### config.mk
export PLATFORM = asap7
export DESIGN_NAME = cnn_conv_sequencer
export DESIGN_NICKNAME = d
export VERILOG_FILES = /design/src/rtl/cnn_conv_sequencer.sv
export SDC_FILE = /design/constraint.sdc
export NUM_CORES = 1
export LEC_CHECK = 0
export BUFFER_PORTS_ARGS = -buffer_cell BUFx2_ASAP7_75t_R
export CORE_MARGIN = 1
export CORE_UTILIZATION = 55
export CORNER = BC
export DETAILED_ROUTE_END_ITERATION = 10
export PLACE_DENSITY = 0.81
export SLEW_MARGIN = 40
export SYNTH_ARGS = -nofsm -noshare
export SYNTH_HDL_FRONTEND = slang
export SYNTH_SLANG_ARGS = --single-unit
### constraint.sdc
# times in ps, capacitances in fF
create_clock -name clock -period 2220 [get_ports clock]
set_input_delay 333 -clock clock [delete_from_list [all_inputs] [get_ports clock]]
set_output_delay 333 -clock clock [all_outputs]
set_load 1 [all_outputs]
### src/rtl/cnn_conv_sequencer.sv
// Sequencer for the KxK convolution datapath: fetches taps, accumulates, quantises, writes results.
// Optional CNN_SEQ_RELU_EN clamps negative quantised results to zero before saturation.
module cnn_conv_sequencer #(
    parameter int IMG_W = 6,
    parameter int IMG_H = 6,
    parameter int K     = 3,
    parameter int AW    = 8,
    parameter int ACC_W = 20,
    parameter int SHIFT = 4
) (
    input  logic          clock,
    input  logic          reset,
    input  logic          start,
    output logic          busy,
    output logic          done,
    output logic          img_re,
    output logic [AW-1:0] img_addr,
    input  logic [7:0]    pix_data,
    output logic [AW-1:0] w_addr,
    input  logic [7:0]    w_data,
    output logic          res_we,
    output logic [AW-1:0] res_addr,
    output logic [7:0]    res_data,
    output logic [7:0]    Res_reg
);

    localparam int OW = IMG_W - K + 1;
    localparam int OH = IMG_H - K + 1;
    localparam logic [AW-1:0] KM1  = AW'(K - 1);
    localparam logic [AW-1:0] OWM1 = AW'(OW - 1);
    localparam logic [AW-1:0] OHM1 = AW'(OH - 1);

    typedef enum logic [2:0] {IDLE, FETCH, DRAIN, WRITE, DONE} state_t;

    state_t                   state;
    logic [AW-1:0]            ox, oy, kx, ky;
    logic                     valid;
    logic signed [ACC_W-1:0]  acc;

    logic signed [16:0]       prod;
    logic signed [ACC_W-1:0]  prod_ext;
    logic signed [ACC_W-1:0]  acc_sum;
    logic signed [ACC_W-1:0]  shifted;
    logic [7:0]               q;
    logic [AW-1:0]            next_kx, next_ky, next_ox, next_oy;
    logic                     last_tap, last_out;

    function automatic logic [AW-1:0] pix_addr(input logic [AW-1:0] x, input logic [AW-1:0] y,
                                               input logic [AW-1:0] tx, input logic [AW-1:0] ty);
        return AW'((32'(y) + 32'(ty)) * 32'(IMG_W) + 32'(x) + 32'(tx));
    endfunction

    function automatic logic [AW-1:0] lin_addr(input logic [AW-1:0] x, input logic [AW-1:0] y,
                                               input int unsigned stride);
        return AW'(32'(y) * stride + 32'(x));
    endfunction

    always_comb begin
        prod     = $signed({1'b0, pix_data}) * $signed(w_data);
        prod_ext = {{(ACC_W-17){prod[16]}}, prod};
        acc_sum  = valid ? acc + prod_ext : acc;
        shifted  = acc_sum >>> SHIFT;
`ifdef CNN_SEQ_RELU_EN
        if (shifted[ACC_W-1])
            q = '0;
        else if (|shifted[ACC_W-2:7])
            q = 8'h7F;
        else
            q = shifted[7:0];
`else
        if (!shifted[ACC_W-1] && (|shifted[ACC_W-2:7]))
            q = 8'h7F;
        else if (shifted[ACC_W-1] && !(&shifted[ACC_W-2:7]))
            q = 8'h80;
        else
            q = shifted[7:0];
`endif
        last_tap = (kx == KM1) && (ky == KM1);
        next_kx  = (kx == KM1) ? '0 : kx + 1'b1;
        next_ky  = (kx == KM1) ? ky + 1'b1 : ky;
        last_out = (ox == OWM1) && (oy == OHM1);
        next_ox  = (ox == OWM1) ? '0 : ox + 1'b1;
        next_oy  = (ox == OWM1) ? oy + 1'b1 : oy;
    end

    always_ff @(posedge clock or negedge reset) begin
        if (!reset) begin
            state    <= IDLE;
            ox       <= '0;
            oy       <= '0;
            kx       <= '0;
            ky       <= '0;
            acc      <= '0;
            valid    <= 1'b0;
            busy     <= 1'b0;
            done     <= 1'b0;
            img_re   <= 1'b0;
            img_addr <= '0;
            w_addr   <= '0;
            res_we   <= 1'b0;
            res_addr <= '0;
            res_data <= '0;
            Res_reg  <= '0;
        end else begin
            valid  <= img_re;
            img_re <= 1'b0;
            res_we <= 1'b0;
            done   <= 1'b0;
            case (state)
                IDLE: begin
                    if (start) begin
                        state    <= FETCH;
                        busy     <= 1'b1;
                        ox       <= '0;
                        oy       <= '0;
                        kx       <= '0;
                        ky       <= '0;
                        acc      <= '0;
                        img_re   <= 1'b1;
                        img_addr <= '0;
                        w_addr   <= '0;
                    end
                end
                FETCH: begin
                    acc <= acc_sum;
                    if (last_tap) begin
                        state <= DRAIN;
                    end else begin
                        kx       <= next_kx;
                        ky       <= next_ky;
                        img_re   <= 1'b1;
                        img_addr <= pix_addr(ox, oy, next_kx, next_ky);
                        w_addr   <= lin_addr(next_kx, next_ky, K);
                    end
                end
                // The quantised value is registered here so the write strobe,
                // data and Res_reg all appear together during WRITE.
                DRAIN: begin
                    acc      <= acc_sum;
                    res_we   <= 1'b1;
                    res_data <= q;
                    Res_reg  <= q;
                    res_addr <= lin_addr(ox, oy, OW);
                    state    <= WRITE;
                end
                WRITE: begin
                    ox <= next_ox;
                    oy <= next_oy;
                    if (last_out) begin
                        state <= DONE;
                        busy  <= 1'b0;
                        done  <= 1'b1;
                    end else begin
                        state    <= FETCH;
                        kx       <= '0;
                        ky       <= '0;
                        acc      <= '0;
                        img_re   <= 1'b1;
                        img_addr <= pix_addr(next_ox, next_oy, '0, '0);
                        w_addr   <= '0;
                    end
                end
                DONE: begin
                    state <= IDLE;
                end
                default: begin
                    state <= IDLE;
                end
            endcase
        end
    end

endmodule

### asap7_excerpts/config.mk
# From asap7/config.mk (excerpt)
# A value set with ?= is a default, which the design's own settings replace.
export DONT_USE_CELLS          = *x1p*_ASAP7* *xp*_ASAP7*
export DONT_USE_CELLS          += SDF* ICG*
export PLACE_DENSITY ?= 0.60
export MIN_ROUTING_LAYER       ?= M2
export MIN_CLK_ROUTING_LAYER   ?= M4
export MAX_ROUTING_LAYER       ?= M7
### asap7_excerpts/tech.lef
# From asap7/lef/asap7_tech_1x_201209.lef (excerpt)
LAYER M1
  TYPE ROUTING ;
  DIRECTION VERTICAL ;
  PITCH 0.036 ;
  WIDTH 0.018 ;
END M1
LAYER M2
  TYPE ROUTING ;
  DIRECTION HORIZONTAL ;
  WIDTH 0.018 ;
  PITCH 0.045 0.036 ;
END M2
LAYER M3
  TYPE ROUTING ;
  DIRECTION VERTICAL ;
  PITCH 0.036 ;
  WIDTH 0.018 ;
END M3
LAYER M4
  TYPE ROUTING ;
  DIRECTION HORIZONTAL ;
  PITCH 0.048 ;
  WIDTH 0.024 ;
END M4
LAYER M5
  TYPE ROUTING ;
  DIRECTION VERTICAL ;
  PITCH 0.048 ;
  WIDTH 0.024 ;
END M5
LAYER M6
  TYPE ROUTING ;
  DIRECTION HORIZONTAL ;
  PITCH 0.064 ;
  WIDTH 0.032 ;
END M6
LAYER M7
  TYPE ROUTING ;
  DIRECTION VERTICAL ;
  PITCH 0.064 ;
  WIDTH 0.032 ;
  TYPE ROUTING ;
  DIRECTION VERTICAL ;
END M7
# From asap7/lef/asap7sc7p5t_28_R_1x_220121a.lef (excerpt)
SITE asap7sc7p5t
  CLASS CORE ;
  SIZE 0.054 BY 0.270 ;
END asap7sc7p5t
### asap7_excerpts/setRC.tcl
# From asap7/setRC.tcl (excerpt)
# Resistance in kohm and capacitance in fF, per um of wire. Final timing uses extracted values instead.
set_layer_rc -layer M2 -resistance 4.62311E-02 -capacitance 1.84542E-01
set_layer_rc -layer M3 -resistance 3.63251E-02 -capacitance 1.53955E-01
set_layer_rc -layer M4 -resistance 2.03083E-02 -capacitance 1.89434E-01
set_layer_rc -layer M5 -resistance 1.93005E-02 -capacitance 1.71593E-01
set_layer_rc -layer M6 -resistance 1.18619E-02 -capacitance 1.76146E-01
set_layer_rc -layer M7 -resistance 1.25311E-02 -capacitance 1.47030E-01
set_wire_rc -signal -resistance 3.23151E-02 -capacitance 1.73323E-01
set_wire_rc -clock -resistance 5.13971E-02 -capacitance 1.44549E-01
### asap7_excerpts/cells.lib
/* An excerpt, not the whole library; the values are those that the flow read. Cells: for some kinds
   of gate, the type with the most instances after synthesis of the first run. It also covers part
   of the worst setup path after synthesis of the first run. Delay tables are given for some arcs of
   that path. Of an arc's conditions, only those that set its delay on the path are kept. Units and
   nominal conditions, the same in each file, are given once. Other cells, attributes and tables are
   omitted. */
/* asap7/lib/NLDM/asap7sc7p5t_AO_RVT_FF_nldm_211120.lib.gz */
library (asap7sc7p5t_AO_RVT_FF_nldm_211120) {
  delay_model : table_lookup;
  capacitive_load_unit (1,ff);
  leakage_power_unit : "1pW";
  time_unit : "1ps";
  voltage_unit : "1V";
  input_threshold_pct_fall : 50;
  input_threshold_pct_rise : 50;
  nom_temperature : 0;
  nom_voltage : 0.77;
  output_threshold_pct_fall : 50;
  output_threshold_pct_rise : 50;
  slew_lower_threshold_pct_fall : 10;
  slew_lower_threshold_pct_rise : 10;
  slew_upper_threshold_pct_fall : 90;
  slew_upper_threshold_pct_rise : 90;
  operating_conditions (PVT_0P77V_0C) {
    process : 1;
    temperature : 0;
    voltage : 0.77;
  }
  lu_table_template (delay_template_7x7_x1) {
    variable_1 : input_net_transition;
    variable_2 : total_output_net_capacitance;
  }
  cell (AO32x1_ASAP7_75t_R) {
    area : 0.11664;
    pin (Y) {
      direction : output;
      function : "(A1 * A2 * A3) + (B1 * B2)";
      timing () {
        related_pin : "A1";
        timing_sense : positive_unate;
        timing_type : combinational;
        when : "(A2 * A3 * !B1 * !B2)";
        cell_rise (delay_template_7x7_x1) {
          index_1 ("5, 10, 20, 40, 80, 160, 320");
          index_2 ("0.72, 1.44, 2.88, 5.76, 11.52, 23.04, 46.08");
          values ( \
            "16.596, 19.1256, 23.5153, 31.409, 46.6638, 76.8848, 137.169", \
            "17.8149, 20.3521, 24.7123, 32.6397, 47.8877, 78.1054, 138.404", \
            "20.5428, 23.0684, 27.4236, 35.3552, 50.6102, 80.8259, 141.127", \
            "24.3359, 26.8933, 31.3273, 39.372, 54.6833, 84.9112, 145.211", \
            "29.2527, 31.8132, 36.2383, 44.2058, 59.645, 90.0353, 150.392", \
            "35.3923, 38.1385, 42.5837, 50.5524, 65.8633, 96.3135, 156.877", \
            "42.7711, 45.7278, 50.4519, 58.63, 73.8436, 104.232, 165.02" \
          );
        }
      }
    }
    pin (A1) {
      direction : input;
      capacitance : 0.555933;
    }
    pin (A2) {
      direction : input;
      capacitance : 0.469737;
    }
    pin (A3) {
      direction : input;
      capacitance : 0.517448;
    }
    pin (B1) {
      direction : input;
      capacitance : 0.485909;
    }
    pin (B2) {
      direction : input;
      capacitance : 0.443089;
    }
  }
}
/* asap7/lib/NLDM/asap7sc7p5t_INVBUF_RVT_FF_nldm_220122.lib.gz */
library (asap7sc7p5t_INVBUF_RVT_FF_nldm_211120) {
  cell (INVx1_ASAP7_75t_R) {
    area : 0.04374;
    leakage_power () {
      value : 32.6162;
    }
    pin (Y) {
      direction : output;
      function : "!A";
    }
    pin (A) {
      direction : input;
      capacitance : 0.683716;
    }
  }
}
/* asap7/lib/NLDM/asap7sc7p5t_SIMPLE_RVT_FF_nldm_211120.lib.gz */
library (asap7sc7p5t_SIMPLE_RVT_FF_nldm_250407) {
  lu_table_template (delay_template_7x7) {
    variable_1 : input_net_transition;
    variable_2 : total_output_net_capacitance;
  }
  cell (AND2x2_ASAP7_75t_R) {
    area : 0.08748;
    cell_leakage_power : 91.3895;
    leakage_power () {
      value : 91.3895;
    }
    pin (Y) {
      direction : output;
      function : "(A * B)";
    }
    pin (A) {
      direction : input;
      capacitance : 0.565527;
    }
    pin (B) {
      direction : input;
      capacitance : 0.577011;
    }
  }
  cell (FAx1_ASAP7_75t_R) {
    area : 0.20412;
    pin (CON) {
      direction : output;
      function : "(!A * !B) + (!A * !CI) + (!B * !CI)";
      timing () {
        related_pin : "B";
        timing_sense : negative_unate;
        timing_type : combinational;
        when : "(!A * CI)";
        cell_rise (delay_template_7x7) {
          index_1 ("5, 10, 20, 40, 80, 160, 320");
          index_2 ("0.72, 1.44, 2.88, 5.76, 11.52, 23.04, 46.08");
          values ( \
            "14.9759, 18.8182, 26.2972, 41.0202, 70.279, 128.663, 245.347", \
            "16.3148, 20.2073, 27.7432, 42.5337, 71.8352, 130.242, 246.927", \
            "19.2649, 23.1567, 30.7468, 45.6211, 74.9843, 133.427, 250.156", \
            "24.4961, 29.095, 36.9912, 51.918, 81.3386, 139.82, 256.619", \
            "31.6941, 37.6216, 47.7828, 64.6741, 94.174, 152.795, 269.568", \
            "41.9526, 49.5705, 62.6041, 84.5851, 119.745, 178.89, 295.66", \
            "57.4258, 66.7997, 83.5005, 111.883, 157.553, 229.452, 348.176" \
          );
        }
      }
    }
    pin (SN) {
      direction : output;
      function : "(A * B * !CI) + (A * !B * CI) + (!A * B * CI) + (!A * !B * !CI)";
    }
    pin (A) {
      direction : input;
      capacitance : 2.04328;
    }
    pin (B) {
      direction : input;
      capacitance : 2.24198;
    }
    pin (CI) {
      direction : input;
      capacitance : 1.65129;
    }
  }
}
/* asap7/lib/NLDM/asap7sc7p5t_SEQ_RVT_FF_nldm_220123.lib */
library (asap7sc7p5t_SEQ_RVT_FF_nldm_220123) {
  cell (DFFASRHQNx1_ASAP7_75t_R) {
    area : 0.37908;
    leakage_power () {
      value : 190.671;
    }
    pin (QN) {
      direction : output;
      function : "IQN";
    }
    pin (CLK) {
      direction : input;
      capacitance : 0.503152;
    }
    pin (D) {
      direction : input;
      capacitance : 0.623429;
    }
    pin (RESETN) {
      direction : input;
      capacitance : 0.802909;
    }
    pin (SETN) {
      direction : input;
      capacitance : 1.16446;
    }
    ff (IQN,IQNN) {
      clear : "!SETN";
      clocked_on : "CLK";
      next_state : "!D";
      preset : "!RESETN";
    }
  }
}
# Use of the excerpt's cells after synthesis of the first run
# lib_cell n area_um2
set synth_cell_usage {}
lappend synth_cell_usage {INVx1 182 7.961}
lappend synth_cell_usage {DFFASRHQNx1 92 34.875}
lappend synth_cell_usage {AND2x2 89 7.786}
lappend synth_cell_usage {FAx1 83 16.942}
lappend synth_cell_usage {AO32x1 15 1.750}
lappend synth_cell_usage {{other types (40)} 598 67.228}
lappend synth_cell_usage {{all cells} 1059 136.542}

# Slew, load and delay along the worst setup path after synthesis of the first run
# OpenSTA, ideal clock, no wires.
dict set report synth_path_start {
  path_kind {input to register}
  port_arrival_ps 333.0
}
# lib_cell pins edge_in_out input_slew_ps fanout load_cap_fF cell_delay_ps t_out_ps
set synth_arcs {}
lappend synth_arcs {BUFx2 {A -> Y} {fall -> fall} 0.0 10 8.98 21.7 354.7}
lappend synth_arcs {NAND2x1 {B -> Y} {fall -> rise} 25.0 1 2.24 16.5 371.2}
lappend synth_arcs {FAx1 {B -> CON} {rise -> fall} 20.6 1 2.04 22.2 393.4}
lappend synth_arcs {FAx1 {CON -> SN} {fall -> rise} 31.7 1 1.65 20.0 413.4}
lappend synth_arcs {FAx1 {CI -> SN} {rise -> fall} 43.2 2 2.09 54.7 468.1}
lappend synth_arcs {XOR2x2 {A -> Y} {fall -> fall} 41.4 1 2.24 30.6 498.7}
lappend synth_arcs {FAx1 {B -> CON} {fall -> rise} 11.5 4 4.57 36.9 535.6}
lappend synth_arcs {FAx1 {CON -> SN} {rise -> fall} 67.8 1 0.68 15.9 551.5}
lappend synth_arcs {INVx1 {A -> Y} {fall -> rise} 23.8 2 1.85 13.7 565.2}
lappend synth_arcs {AND3x1 {B -> Y} {rise -> rise} 17.0 2 3.10 26.7 591.9}
lappend synth_arcs {NOR2x1 {A -> Y} {rise -> fall} 22.8 1 2.24 15.8 607.7}
lappend synth_arcs {FAx1 {B -> CON} {fall -> rise} 18.5 1 0.68 18.6 626.3}
lappend synth_arcs {{[... 5 more ...]} - - - - - - -}
lappend synth_arcs {MAJx2 {A -> Y} {fall -> fall} 13.4 1 0.98 20.4 743.1}
lappend synth_arcs {AOI221x1 {B1 -> Y} {fall -> rise} 8.7 4 3.15 19.7 762.8}
lappend synth_arcs {AO21x1 {B -> Y} {rise -> rise} 35.1 2 1.20 17.5 780.4}
lappend synth_arcs {AO32x1 {A1 -> Y} {rise -> rise} 10.5 1 0.65 17.7 798.0}
lappend synth_arcs {AND3x1 {C -> Y} {rise -> rise} 9.5 3 2.24 22.8 820.9}
lappend synth_arcs {XNOR2x2 {A -> Y} {rise -> fall} 17.9 1 0.63 26.3 847.2}
lappend synth_arcs {AO21x1 {A2 -> Y} {fall -> fall} 6.6 3 2.49 18.9 866.1}
lappend synth_arcs {OR4x1 {A -> Y} {fall -> fall} 15.6 1 0.65 24.0 890.0}
lappend synth_arcs {OR3x1 {C -> Y} {fall -> fall} 9.5 1 1.16 22.1 912.1}
lappend synth_arcs {OA31x2 {A3 -> Y} {fall -> fall} 10.8 1 1.33 17.9 930.0}
lappend synth_arcs {BUFx6f {A -> Y} {fall -> fall} 9.4 7 8.50 16.1 946.1}
lappend synth_arcs {OAI22x1 {B2 -> Y} {fall -> rise} 10.6 1 0.62 10.5 956.6}
dict set report synth_path_end {
  arrival_time_ps 956.6
  required_ps 2204.7
  path_slack_ps 1248.1
}

==> metrics, run 1 <==
status completed; PostCTS Resize Cnt 0; Tmin final 960 ps; Critical Path Max Stage Delay 57 ps; syn avg cell area about 0.13 um2; reg2reg setup slack between 1500 and 2000 ps; # clock sinks roughly 90; combinational family with the most area after synthesis simple AND/OR/NAND/NOR gates; DRT Wirelength about 2.5 mm; largest net degree at the start of global routing 49; Slew Limit Headroom 48.4%; post-route M2 wirelength around 880 um; HPWL after detailed placement 1.99 mm; worst path bufs/invs 5; core area 246 um2; ANT cells 0; Synth warnings 1; distinct cell type count after synthesis 45; routed len/inst 1.96 um; dpl ws roughly 1200 ps; xor and xnor area share after synthesis between 10% and 20%; Final TNS setup 0 ps; DIE AREA roughly 320 um2; unrepaired setup endpoints after global routing no; most frequent cells in the layout 182 x INVx1, 92 x DFFASRHQNx1, 92 x TIEHIx1; LEAKAGE ~89 nW; Top Family by Delay on Critical Path adder cells; cell area after layout roughly 150 um2; Syn-to-layout area delta 7.18%; clk root buf BUFx4; DRC violations left 0; Synth Cell Area roughly 140 um2; first-pass GRT wire length a little over 4 mm; Finish-stage setup viols 0; via count between 9,000 and 10,000; # IOs 63; Final period util 43.2%; crit start category primary input; crit path DAT between 900 and 1000 ps; CTS Hold Bufs 0; Slowest cell on crit path FAx1; grt ovf 0; WL M3 roughly 1.4 mm; share of post-route cells with drive strength above 1 32.2%; sequential share of power approximately 16%; P per Cell Area roughly 4600 mW/mm2; Worst-Skew Late Latency 51 ps; required time worst endpoint ~2300 ps; CP max FO 11; internal power about 0.35 mW; fin nets 1,266; CTS Buf Count 9; GPL Wtd Cong slightly below 0.6; Die Wd about 18 um; Post-Syn Instances ~1,100; Biggest register acc; Total GRT Usage around a tenth; M4 wire length around 230 um; combinational power share 79.1%; CTS tree built; Hold Fails Final Rpt 0; post-synthesis sequential area ratio between 20 and 30%; number of buffers inserted by port buffering 62; Max Slew Vio Count 0; Simple-Gate Fraction of Synth Area ~21%; Hold Crit Class reg -> reg; die height roughly 18 um; clock buffer depth 2; vias per std cell around 7.2; htree depth 3; critical path capture point type flop; initial core utilization between 50% and 60%; Crit Path Class in -> reg; post-synthesis adder-cell area fraction between 10% and 20%; max reg flops 20; drt pass-1 iters 3; clock share of power about 5.4%; Initial DRC Count 234; Final WS setup around 1300 ps; Switching Fraction between 40 and 50%; fmax 1.04 GHz; Slew @ Worst Pin roughly 170 ps; placed cell area roughly 140 um2; antenna viol nets, final 0; Synth Register Bits 92; row count 58; Max VDD drop 1980 uV; Final Util around three fifths; CP most frequent cell FAx1; fill cell count 1,278; Power, Total a little under 0.7 mW; Clock Pin Slew Worst Setup and Hold Paths about 26 ps; most common cell after layout, fill and taps aside INVx1; post-route clock skew 4.89 ps; setup repair bufs after CTS 0; max_cap viols 0; vias in the first global route around 8,500; switching pwr approximately 0.32 mW; compound-gate portion of the synthesized area around 18%
## power groups by stage
stage | combinational (mW) | sequential (mW) | clock (mW)
3_5_place_dp | 0.531 | 0.107 | 0
2_1_floorplan | 0.501 | 0.0964 | 0
6_report | 0.536 | 0.105 | 0.0365
4_1_cts | 0.534 | 0.105 | 0.0370
3_3_place_gp | 0.528 | 0.106 | 0
5_1_grt | 0.557 | 0.107 | 0.0390
## per-stage QoR
stage	hold WS [ps]	std cells
floorplan	34.3	1150
global placement	36.2	1267
detailed placement	36.1	1267
CTS	33.2	1283
global route	34.5	1285
finish	30.4	1285
## metal layers
layer	GRT usage, %	vias to the layer above	part of all wire [%]
M1	-	3361	-
M4	1.45	59	9.2
M3	21.1	600	54
M7	0	-	0
M6	0	0	0
M5	1.55	0	1.6
M2	22.8	5241	35
## cells in the mapped netlist, drive strengths merged
cell type | instances | area (um2)
AO21 | 67 | 5.86
AND5 | 6 | 0.875
FA | 83 | 16.9
XNOR2 | 86 | 13.8
AO22 | 12 | 1.57
OA222 | 1 | 0.175
OA211 | 7 | 0.816
AO221 | 5 | 0.729
OR4 | 8 | 0.816
NOR2 | 36 | 3.21
OR2 | 26 | 2.27
OA21 | 35 | 3.57
AOI21 | 9 | 1.05
NAND3 | 2 | 0.452
AO32 | 15 | 1.75
TIEHI | 1 | 0.0437
AND4 | 15 | 1.53
OAI22 | 29 | 4.23
MAJ | 10 | 1.31
AND2 | 90 | 7.93
OR5 | 2 | 0.233
NOR3 | 5 | 0.933
OA22 | 1 | 0.146
AO222 | 6 | 1.05
AOI221 | 1 | 0.204
OA31 | 3 | 0.656
AO31 | 1 | 0.233
AND3 | 23 | 2.01
NAND2 | 57 | 4.99
AOI22 | 1 | 0.146
OR3 | 34 | 2.97
OAI21 | 20 | 2.33
XOR2 | 24 | 3.85
DFFASRHQN | 92 | 34.9
AOI211 | 1 | 0.175
BUF | 62 | 4.78
INV | 183 | 8.02
## area by class of cell
| cell class | instances | area [um2] | share of cell area, % |
|---|---|---|---|
| clock buffer | 9 | 0.919 | 0.628 |
| clock inverter | 7 | 1.11 | 0.757 |
| inverter | 183 | 8.02 | 5.48 |
| multi-input combinational | 721 | 88.8 | 60.7 |
| sequential | 92 | 34.9 | 23.8 |
| tap | 116 | 3.38 | 2.31 |
| tie | 92 | 4.02 | 2.75 |
| timing repair buffer | 65 | 5.19 | 3.55 |
## logic make-up (layout without fill, tap and decap cells)
family,after synthesis,count (layout)
other,1,92
DFF,92,92
and+or+nand+nor,304,304
xor gates and xnor gates,110,110
adders and majority gates,93,93
AOI/OAI and AO/OA,214,214
buffers and inverters,245,264
## worst paths after layout
| path | start | depth (start not counted) | end |
|---|---|---|---|
| setup reg to reg | kx[1] | 23 | img_addr[7] |
| hold reg to reg | img_re | 1 | valid |
| min in group asynchronous | reset | 1 | busy |
| setup / recovery | w_data[1] | 26 | Res_reg[1] |
| hold / removal | img_re | 1 | valid |
| max in group asynchronous | reset | 2 | acc[7] |
(Power assumes the default switching activity.)
==> run 2, diff against run 1 <==
--- a/config.mk
+++ b/config.mk
@@ -5,6 +5,7 @@
 export SDC_FILE = /design/constraint.sdc
 export NUM_CORES = 1
 export LEC_CHECK = 0
+export ABC_AREA = 1
 export BUFFER_PORTS_ARGS = -buffer_cell BUFx2_ASAP7_75t_R
 export CORE_MARGIN = 1
 export CORE_UTILIZATION = 55
==> constraint.sdc (replaced) <==
# times in ps, capacitances in fF
create_clock -name clock -period 916 [get_ports clock]
set_input_delay 137.4 -clock clock [delete_from_list [all_inputs] [get_ports clock]]
set_output_delay 137.4 -clock clock [all_outputs]
set_load 1 [all_outputs]
==> run 2 against run 1 <==
Clock skew is 1.2 ps lower. Hold slack better by 3.1 ps. Core utilization is 0.74 points higher. Sequential power is 60% higher. Clock power grew to 2.6 times the previous value. Critical path depth is 2 lower. Via count is 4.0% lower. Sequential cell count stayed put.
==> metrics, run 2 <==
P per Cell Area 9280 mW/mm2 (was 4630 mW/mm2); distinct cell type count after synthesis 38 (was 45); Levels on crit path 24 (was 26); Syn-to-layout area delta 7.61% (was 7.18%); Clock Pin Slew Worst Setup and Hold Paths 22 ps (was 26 ps); ANT cells 0 (unchanged); die height 17.6 um (was 17.8 um); first-pass GRT wire length 4.02 mm (was 4.12 mm); Hold Fails Final Rpt 0 (unchanged); Crit Path Class in -> reg (unchanged); clock buffer depth 2 (unchanged); crit path DAT 710 ps (was 994 ps); number of buffers inserted by port buffering 62 (unchanged); via count 8,889 (was 9,261); Initial DRC Count 182 (was 234); share of post-route cells with drive strength above 1 23.7% (was 32.2%); row count 57 (was 58); Final Util 60.2% (was 59.5%); largest net degree at the start of global routing 67 (was 49); CP max FO 9 (was 11); CTS Hold Bufs 0 (unchanged); drt pass-1 iters 4 (was 3); most common cell after layout, fill and taps aside INVx1 (unchanged); clock share of power 7.1% (was 5.4%); unrepaired setup endpoints after global routing no (unchanged); combinational power share 80.4% (was 79.1%); Final TNS setup 0 ps (unchanged); critical path capture point type flop (unchanged); CTS tree built (unchanged); post-route clock skew 3.69 ps (was 4.89 ps); most numerous cell in the Yosys netlist INVx1 (unchanged); Top Family by Delay on Critical Path adder cells (unchanged); LEAKAGE 86.8 nW (was 88.9 nW); PostCTS Resize Cnt 0 (unchanged); Worst-Skew Late Latency 50 ps (was 51 ps); Total GRT Usage 9.90% (was 9.66%); Finish-stage setup viols 0 (unchanged); Critical Path Max Stage Delay 81 ps (was 57 ps); required time worst endpoint 951 ps (was 2255 ps); clk root buf BUFx4 (unchanged); routed len/inst 1.87 um (was 1.96 um); max reg flops 20 (unchanged); status completed (unchanged); Die Wd 17.6 um (was 17.8 um); initial core utilization 56.0% (was 55.5%); # clock sinks 92 (unchanged); cell accounting for the most synthesized area DFFASRHQNx1 (unchanged); sequential share of power 12.6% (was 15.5%); CP most frequent cell FAx1 (unchanged); worst path bufs/invs 6 (was 5); post-synthesis sequential area ratio 26.0% (was 25.5%); DRC violations left 0 (unchanged); Max VDD drop 5350 uV (was 1980 uV); HPWL after detailed placement 1.98 mm (was 1.99 mm); prevailing post-synth register cell DFFASRHQNx1 (unchanged); ys async rst share 100% (unchanged); max_cap viols 0 (unchanged); syn avg cell area 0.128 um2 (was 0.129 um2); Switching Fraction 52.3% (was 48.0%); Post-Syn Instances 1,046 (was 1,059); vias per std cell 6.90 (was 7.21); most frequent cells in the layout 223 x INVx1, 92 x DFFASRHQNx1, 92 x TIEHIx1 (was 182 x INVx1, 92 x DFFASRHQNx1, 92 x TIEHIx1); core area 239 um2 (was 246 um2); top cell type's share of synthesized area 26.0% (was 25.5%); internal power 0.638 mW (was 0.352 mW); Slew Limit Headroom 40.7% (was 48.4%); Synth Cell Area 134 um2 (was 137 um2); grt ovf 0 (unchanged); Final period util around 74%; antenna viol nets, final 0 (unchanged); crit start category primary input (unchanged); setup repair bufs after CTS 0 (unchanged); Synth warnings 1 (unchanged); Tmin final just under 700 ps; CTS Buf Count 9 (unchanged); vias in the first global route 8,545 (was 8,494); GPL Wtd Cong 0.591 (was 0.589); Synth Register Bits 92 (unchanged); Hold Crit Class reg -> reg (unchanged); critical path cell sequence BUFx2 -> INVx8 -> NOR2x1 -> FAx1 -> INVx1 -> FAx1 -> INVx1 -> FAx1 -> INVx1 -> FAx1 -> FAx1 -> FAx1 -> NOR3x1 -> NOR2x1 -> OAI21x1 -> INVx1 -> OAI21x1 -> AOI21x1 -> NOR2x1 -> NAND2x1 -> NOR3x1 -> NAND2x1 -> OAI21x1 -> AOI21x1; htree depth 3 (unchanged); Biggest register acc (unchanged); # IOs 63 (unchanged); fmax approximately 1.5 GHz; Max Slew Vio Count 0 (unchanged); fin nets 1,272 (was 1,266); switching pwr 0.699 mW (was 0.325 mW); DRT Wirelength 2.41 mm (was 2.52 mm); Post-synth top cells 223 x INVx1, 92 x DFFASRHQNx1, 90 x XOR2x2 (was 182 x INVx1, 92 x DFFASRHQNx1, 89 x AND2x2); synth top area cells DFFASRHQNx1 26%, FAx1 13%, XOR2x2 11% (was DFFASRHQNx1 26%, FAx1 12%, XNOR2x2 10%); hold depth 1 (unchanged); Slowest cell on crit path FAx1 (unchanged); Slew @ Worst Pin 190 ps (was 165 ps); Worst Reg-to-Reg Cells 25 (was 23); DIE AREA 310 um2 (was 315 um2)
-- run 2: cell count changes after synthesis, moves of 19 or more --
cell     delta
NOR2x1     +46
BUFx2      -23
XOR2x2     +66
INVx1      +41
OAI21x1    +24
OR3x1      -34
OA21x2     -23
AO21x1     -19
OR2x2      -22
AOI21x1    +33
AND2x2     -25
XNOR2x2    -74
AO22x1     +27
-- run 2: power by group through the flow --
| stage | clock network [mW] | logic [mW] | registers (mW) |
|---|---|---|---|
| floorplan | 0 | 0.987 | 0.166 |
| global placement | 0 | 1.06 | 0.171 |
| detailed placement | 0 | 1.07 | 0.172 |
| CTS | 0.0949 | 1.07 | 0.168 |
| global route | 0.0990 | 1.12 | 0.170 |
| finish | 0.0945 | 1.07 | 0.168 |
-- run 2: worst reg2reg max path: stages, from the launching register on --
cell         delay [ps]
DFFASRHQNx1          57
FAx1                 44
INVx1                13
FAx1                 48
AND2x2               26
FAx1                 49
XOR2x2               37
FAx1                 16
INVx1                12
FAx1                 15
INVx1                18
AO21x1               19
OAI21x1              10
OAI21x1              19
NAND3x1              11
NAND2x1              17
NAND2x1              14
AOI21x1              17
NOR2x1               12
OAI21x1              15
NAND2x1              13
NAND2x1              13
NOR3x1               23
OAI21x1              18
OAI21x1              33
AOI21x1              16
-- run 2: path summary, 6_finish.rpt --
| check | from | endpoint | slack, ps |
|---|---|---|---|
| setup / recovery | w_data[7] | Res_reg[1] | 242 |
| hold / removal | img_re | valid | 33 |
| setup reg to reg | acc[4] | Res_reg[1] | 319 |
| hold reg to reg | img_re | valid | 33 |
| max in group asynchronous | reset | state[1] | 705 |
| min in group asynchronous | reset | ky[6] | 93 |
-- run 2: metal layers --
metal	vias to the layer above	wire (um)	global-route usage, %
M2	5075	842	22.6
M4	49	211	1.79
M3	499	1310	21.8
M5	0	49	1.88
M1	3266	-	-
M6	0	0	0
M7	-	0	0
-- run 2: kinds of logic after synthesis --
kind of cell,synth area share (%)
buffers and inverters,10.1
AND/OR/NAND/NOR,19.3
adder cells (fa/ha/maj),13.1
XOR/XNOR,12.2
AO/OA/AOI/OAI,19.2
flip-flops,26.0
other,0.0327
-- run 2: area by class of cell --
cell class,instances,area (um2)
Tie cell,92,4.02
Sequential cell,92,34.9
Tap cell,114,3.32
Multi-Input combinational cell,686,85.5
Clock buffer,12,1.40
Inverter,226,10.0
Clock inverter,4,0.365
Fill cell,1265,95.2
Timing Repair Buffer,63,4.61
-- run 2: metrics by stage --
step,std cells,area [um2],power (mW),hold WS (ps),setup WS (ps)
floorplan,1137,138,1.15,34.3,241
global placement,1273,142,1.23,33.1,198
detailed placement,1273,142,1.24,33.2,192
CTS,1289,144,1.34,33.6,243
global route,1289,144,1.39,35.0,215
finish,1289,144,1.34,33.5,242
==> run 3, diff against run 2 <==
--- a/config.mk
+++ b/config.mk
@@ -5,13 +5,13 @@
 export SDC_FILE = /design/constraint.sdc
 export NUM_CORES = 1
 export LEC_CHECK = 0
-export ABC_AREA = 1
+export ABC_AREA = 0
 export BUFFER_PORTS_ARGS = -buffer_cell BUFx2_ASAP7_75t_R
 export CORE_MARGIN = 1
 export CORE_UTILIZATION = 55
 export CORNER = BC
 export DETAILED_ROUTE_END_ITERATION = 10
-export PLACE_DENSITY = 0.81
+export PLACE_DENSITY = 0.84
 export SLEW_MARGIN = 40
 export SYNTH_ARGS = -nofsm -noshare
 export SYNTH_HDL_FRONTEND = slang
==> constraint.sdc (replaced) <==
# times in ps, capacitances in fF
create_clock -name clock -period 560 [get_ports clock]
set_input_delay 84 -clock clock [delete_from_list [all_inputs] [get_ports clock]]
set_output_delay 84 -clock clock [all_outputs]
set_load 1 [all_outputs]
==> run 3 against run 2 <==
The flow now finishes with violations (negative setup slack). Via count is 14% higher. Largest power group unchanged. Final area grew 13%. Clock power increased by 77%. Core utilization up 5.7 points. Die area grew 1.7%. First-iteration DRC count increased by 25%. Cell count is 12% higher. Critical path type is now reg -> reg. Combinational power increased by 140%. Worst setup slack got worse by 300 ps. Non-clock buffer count grew 165.
==> metrics, run 3 (same netlist as run 1, synthesis figures left out) <==
Slew Limit Headroom 50.2% (was 40.7%); # IOs 63 (unchanged); clock buffer depth 2 (unchanged); CP max FO 7 (was 9); status finished with violations (was completed); required time worst endpoint 596 ps (was 951 ps); CTS tree built (unchanged); Hold Fails Final Rpt 0 (unchanged); DIE AREA 315 um2 (was 310 um2); row count 58 (was 57); critical path capture point type flop (unchanged); largest net degree at the start of global routing 31 (was 67); Biggest register acc (unchanged); Clock Pin Slew Worst Setup and Hold Paths 21 ps (was 22 ps); sequential share of power 12.9% (was 12.6%); clk root buf BUFx4 (unchanged); max_cap viols 0 (unchanged); Max VDD drop 11,600 uV (was 5350 uV); placed cell area 158 um2 (was 142 um2); core area 246 um2 (was 239 um2); Tmin final ~600 ps; DRT Wirelength 2.74 mm (was 2.41 mm); internal power 1.76 mW (was 0.638 mW); share of post-route cells with drive strength above 1 41.6% (was 23.7%); post-route clock skew 4.32 ps (was 3.69 ps); Finish-stage setup viols 13 (was 0); failing checks negative setup slack; most frequent cells in the layout 181 x INVx1, 160 x BUFx3, 92 x DFFASRHQNx1, 92 x TIEHIx1, 89 x AND2x2 (was 223 x INVx1, 92 x DFFASRHQNx1, 92 x TIEHIx1); Slew @ Worst Pin 159 ps (was 190 ps); fill cell count 1,152 (was 1,265); first-pass GRT wire length 4.54 mm (was 4.02 mm); drt pass-1 iters 4 (unchanged); fin nets 1,429 (was 1,272); Switching Fraction 44.0% (was 52.3%); # clock sinks 92 (unchanged); Crit Path Class reg -> reg (was in -> reg); post-route M2 wirelength 913 um (was 842 um); via count 10,100 (was 8,889); Worst-Skew Late Latency 50 ps (about the same); Syn-to-layout area delta 18.8% (was 7.61%); GPL Wtd Cong 0.585 (was 0.591); routed len/inst 1.89 um (was 1.87 um); WL M3 1.52 mm (was 1.31 mm); M4 wire length 265 um (was 211 um); crit path DAT 650 ps (was 710 ps); Final Util 65.9% (was 60.2%); die height 17.8 um (was 17.6 um); Final TNS setup -552 ps (was 0 ps); max reg flops 20 (unchanged); vias in the first global route 9,598 (was 8,545); combinational power share 81.8% (was 80.4%); Final WS setup -53.7 ps (was 242 ps); vias per std cell 6.97 (was 6.90); initial core utilization 55.5% (was 56.0%); HPWL after detailed placement 2.23 mm (was 1.98 mm); crit start category flop (was primary input); Total GRT Usage 10.7% (was 9.90%); cell area after layout 162 um2 (was 144 um2); Final period util 110%; LEAKAGE 106 nW (was 86.8 nW); htree depth 3 (unchanged); Max Slew Vio Count 0 (unchanged); clock share of power 5.3% (was 7.1%); grt ovf 0 (unchanged); unrepaired setup endpoints after global routing yes (was no); Initial DRC Count 227 (was 182); Hold Crit Class reg -> reg (unchanged); switching pwr 1.38 mW (was 0.699 mW); antenna viol nets, final 0 (unchanged); DRC violations left 0 (unchanged); CTS Hold Bufs 0 (unchanged); number of buffers inserted by port buffering 62 (unchanged); fmax about 1.6 GHz; ANT cells 0 (unchanged); CTS Buf Count 9 (unchanged); P per Cell Area 19,400 mW/mm2 (was 9280 mW/mm2); most common cell after layout, fill and taps aside INVx1 (unchanged); Die Wd 17.8 um (was 17.6 um)
[run 3: cell types whose count changed in the layout (fill, tap and decap cells not counted), moves of 27 or more]
cell     change
AOI21x1     -33
AO22x1      -27
XNOR2x2     +74
XOR2x2      -66
OR3x1       +34
INVx1       -42
BUFx3      +159
NOR2x1      -48
[run 3: path summary, 6_finish.rpt]
kind	end	slack [ps]	from	depth (start not counted)
worst max-delay path	Res_reg[4]	-54	acc[5]	25
worst min-delay path	valid	34	img_re	1
worst max register to register	Res_reg[4]	-54	acc[5]	25
worst min register to register	valid	34	img_re	1
max in group asynchronous	acc[6]	443	reset	2
min in group asynchronous	w_addr[7]	43	reset	1
[run 3: layout make-up]
type                    count  area, um2  share of cell area [%]
inverters                 183       8.03                    4.95
tie cells                  92       4.02                    2.48
clock buffers              13       1.68                    1.03
clock inverters             3      0.292                   0.180
flip-flops and latches     92       34.9                    21.5
repair buffers            228       20.4                    12.6
well taps                 116       3.38                    2.09
multi-input cells         721       89.5                    55.2
[run 3: stage by stage]
stage	std cells	power (mW)	hold slack [ps]	setup slack, ps
floorplan	1150	2.38	34.3	-143
finish	1448	3.14	34.1	-53.7
CTS	1444	3.11	34.9	-53.1
detailed placement	1419	2.91	34.8	-126
global route	1448	3.25	36.6	-73.1
global placement	1417	2.89	34.6	-117
[run 3: layer usage]
layer | GRT usage (%) | share of wire [%]
M6 | 0 | 0
M5 | 1.59 | 1.7
M4 | 1.51 | 9.7
M7 | 0 | 0
M3 | 24.2 | 55
M2 | 24.2 | 33
[run 3: critical path, stage by stage (launching register included)]
cell         delay, ps
DFFASRHQNx1         54
FAx1                48
FAx1                37
BUFx3               19
XOR2x2              21
FAx1                37
INVx1               16
AND3x4              23
NOR2x2               8
FAx1                16
INVx1               14
FAx1                22
INVx1               15
FAx1                22
INVx1               11
MAJx2               21
AOI221x1            17
AO21x1              17
AO32x1              18
AND3x2              24
XNOR2x2             25
AO21x2              19
OR4x1               25
OR3x1               23
OA31x2              28
OAI22x1             16
[run 3: power by group through the flow]
stage | Clock (mW) | Sequential, mW | Combinational, mW
5_1_grt | 0.174 | 0.410 | 2.66
4_1_cts | 0.167 | 0.405 | 2.54
6_report | 0.167 | 0.405 | 2.57
2_1_floorplan | 0 | 0.382 | 2.00
3_3_place_gp | 0 | 0.410 | 2.48
3_5_place_dp | 0 | 0.411 | 2.50
[run 3: repair_timing]
item                                   CTS  global route
setup endpoints to repair               15            15
setup buffers                            9             5
gates resized for setup                 26             4
cloned                                   0             0
pin swaps                               27             6
endpoints found under the hold margin    0             0
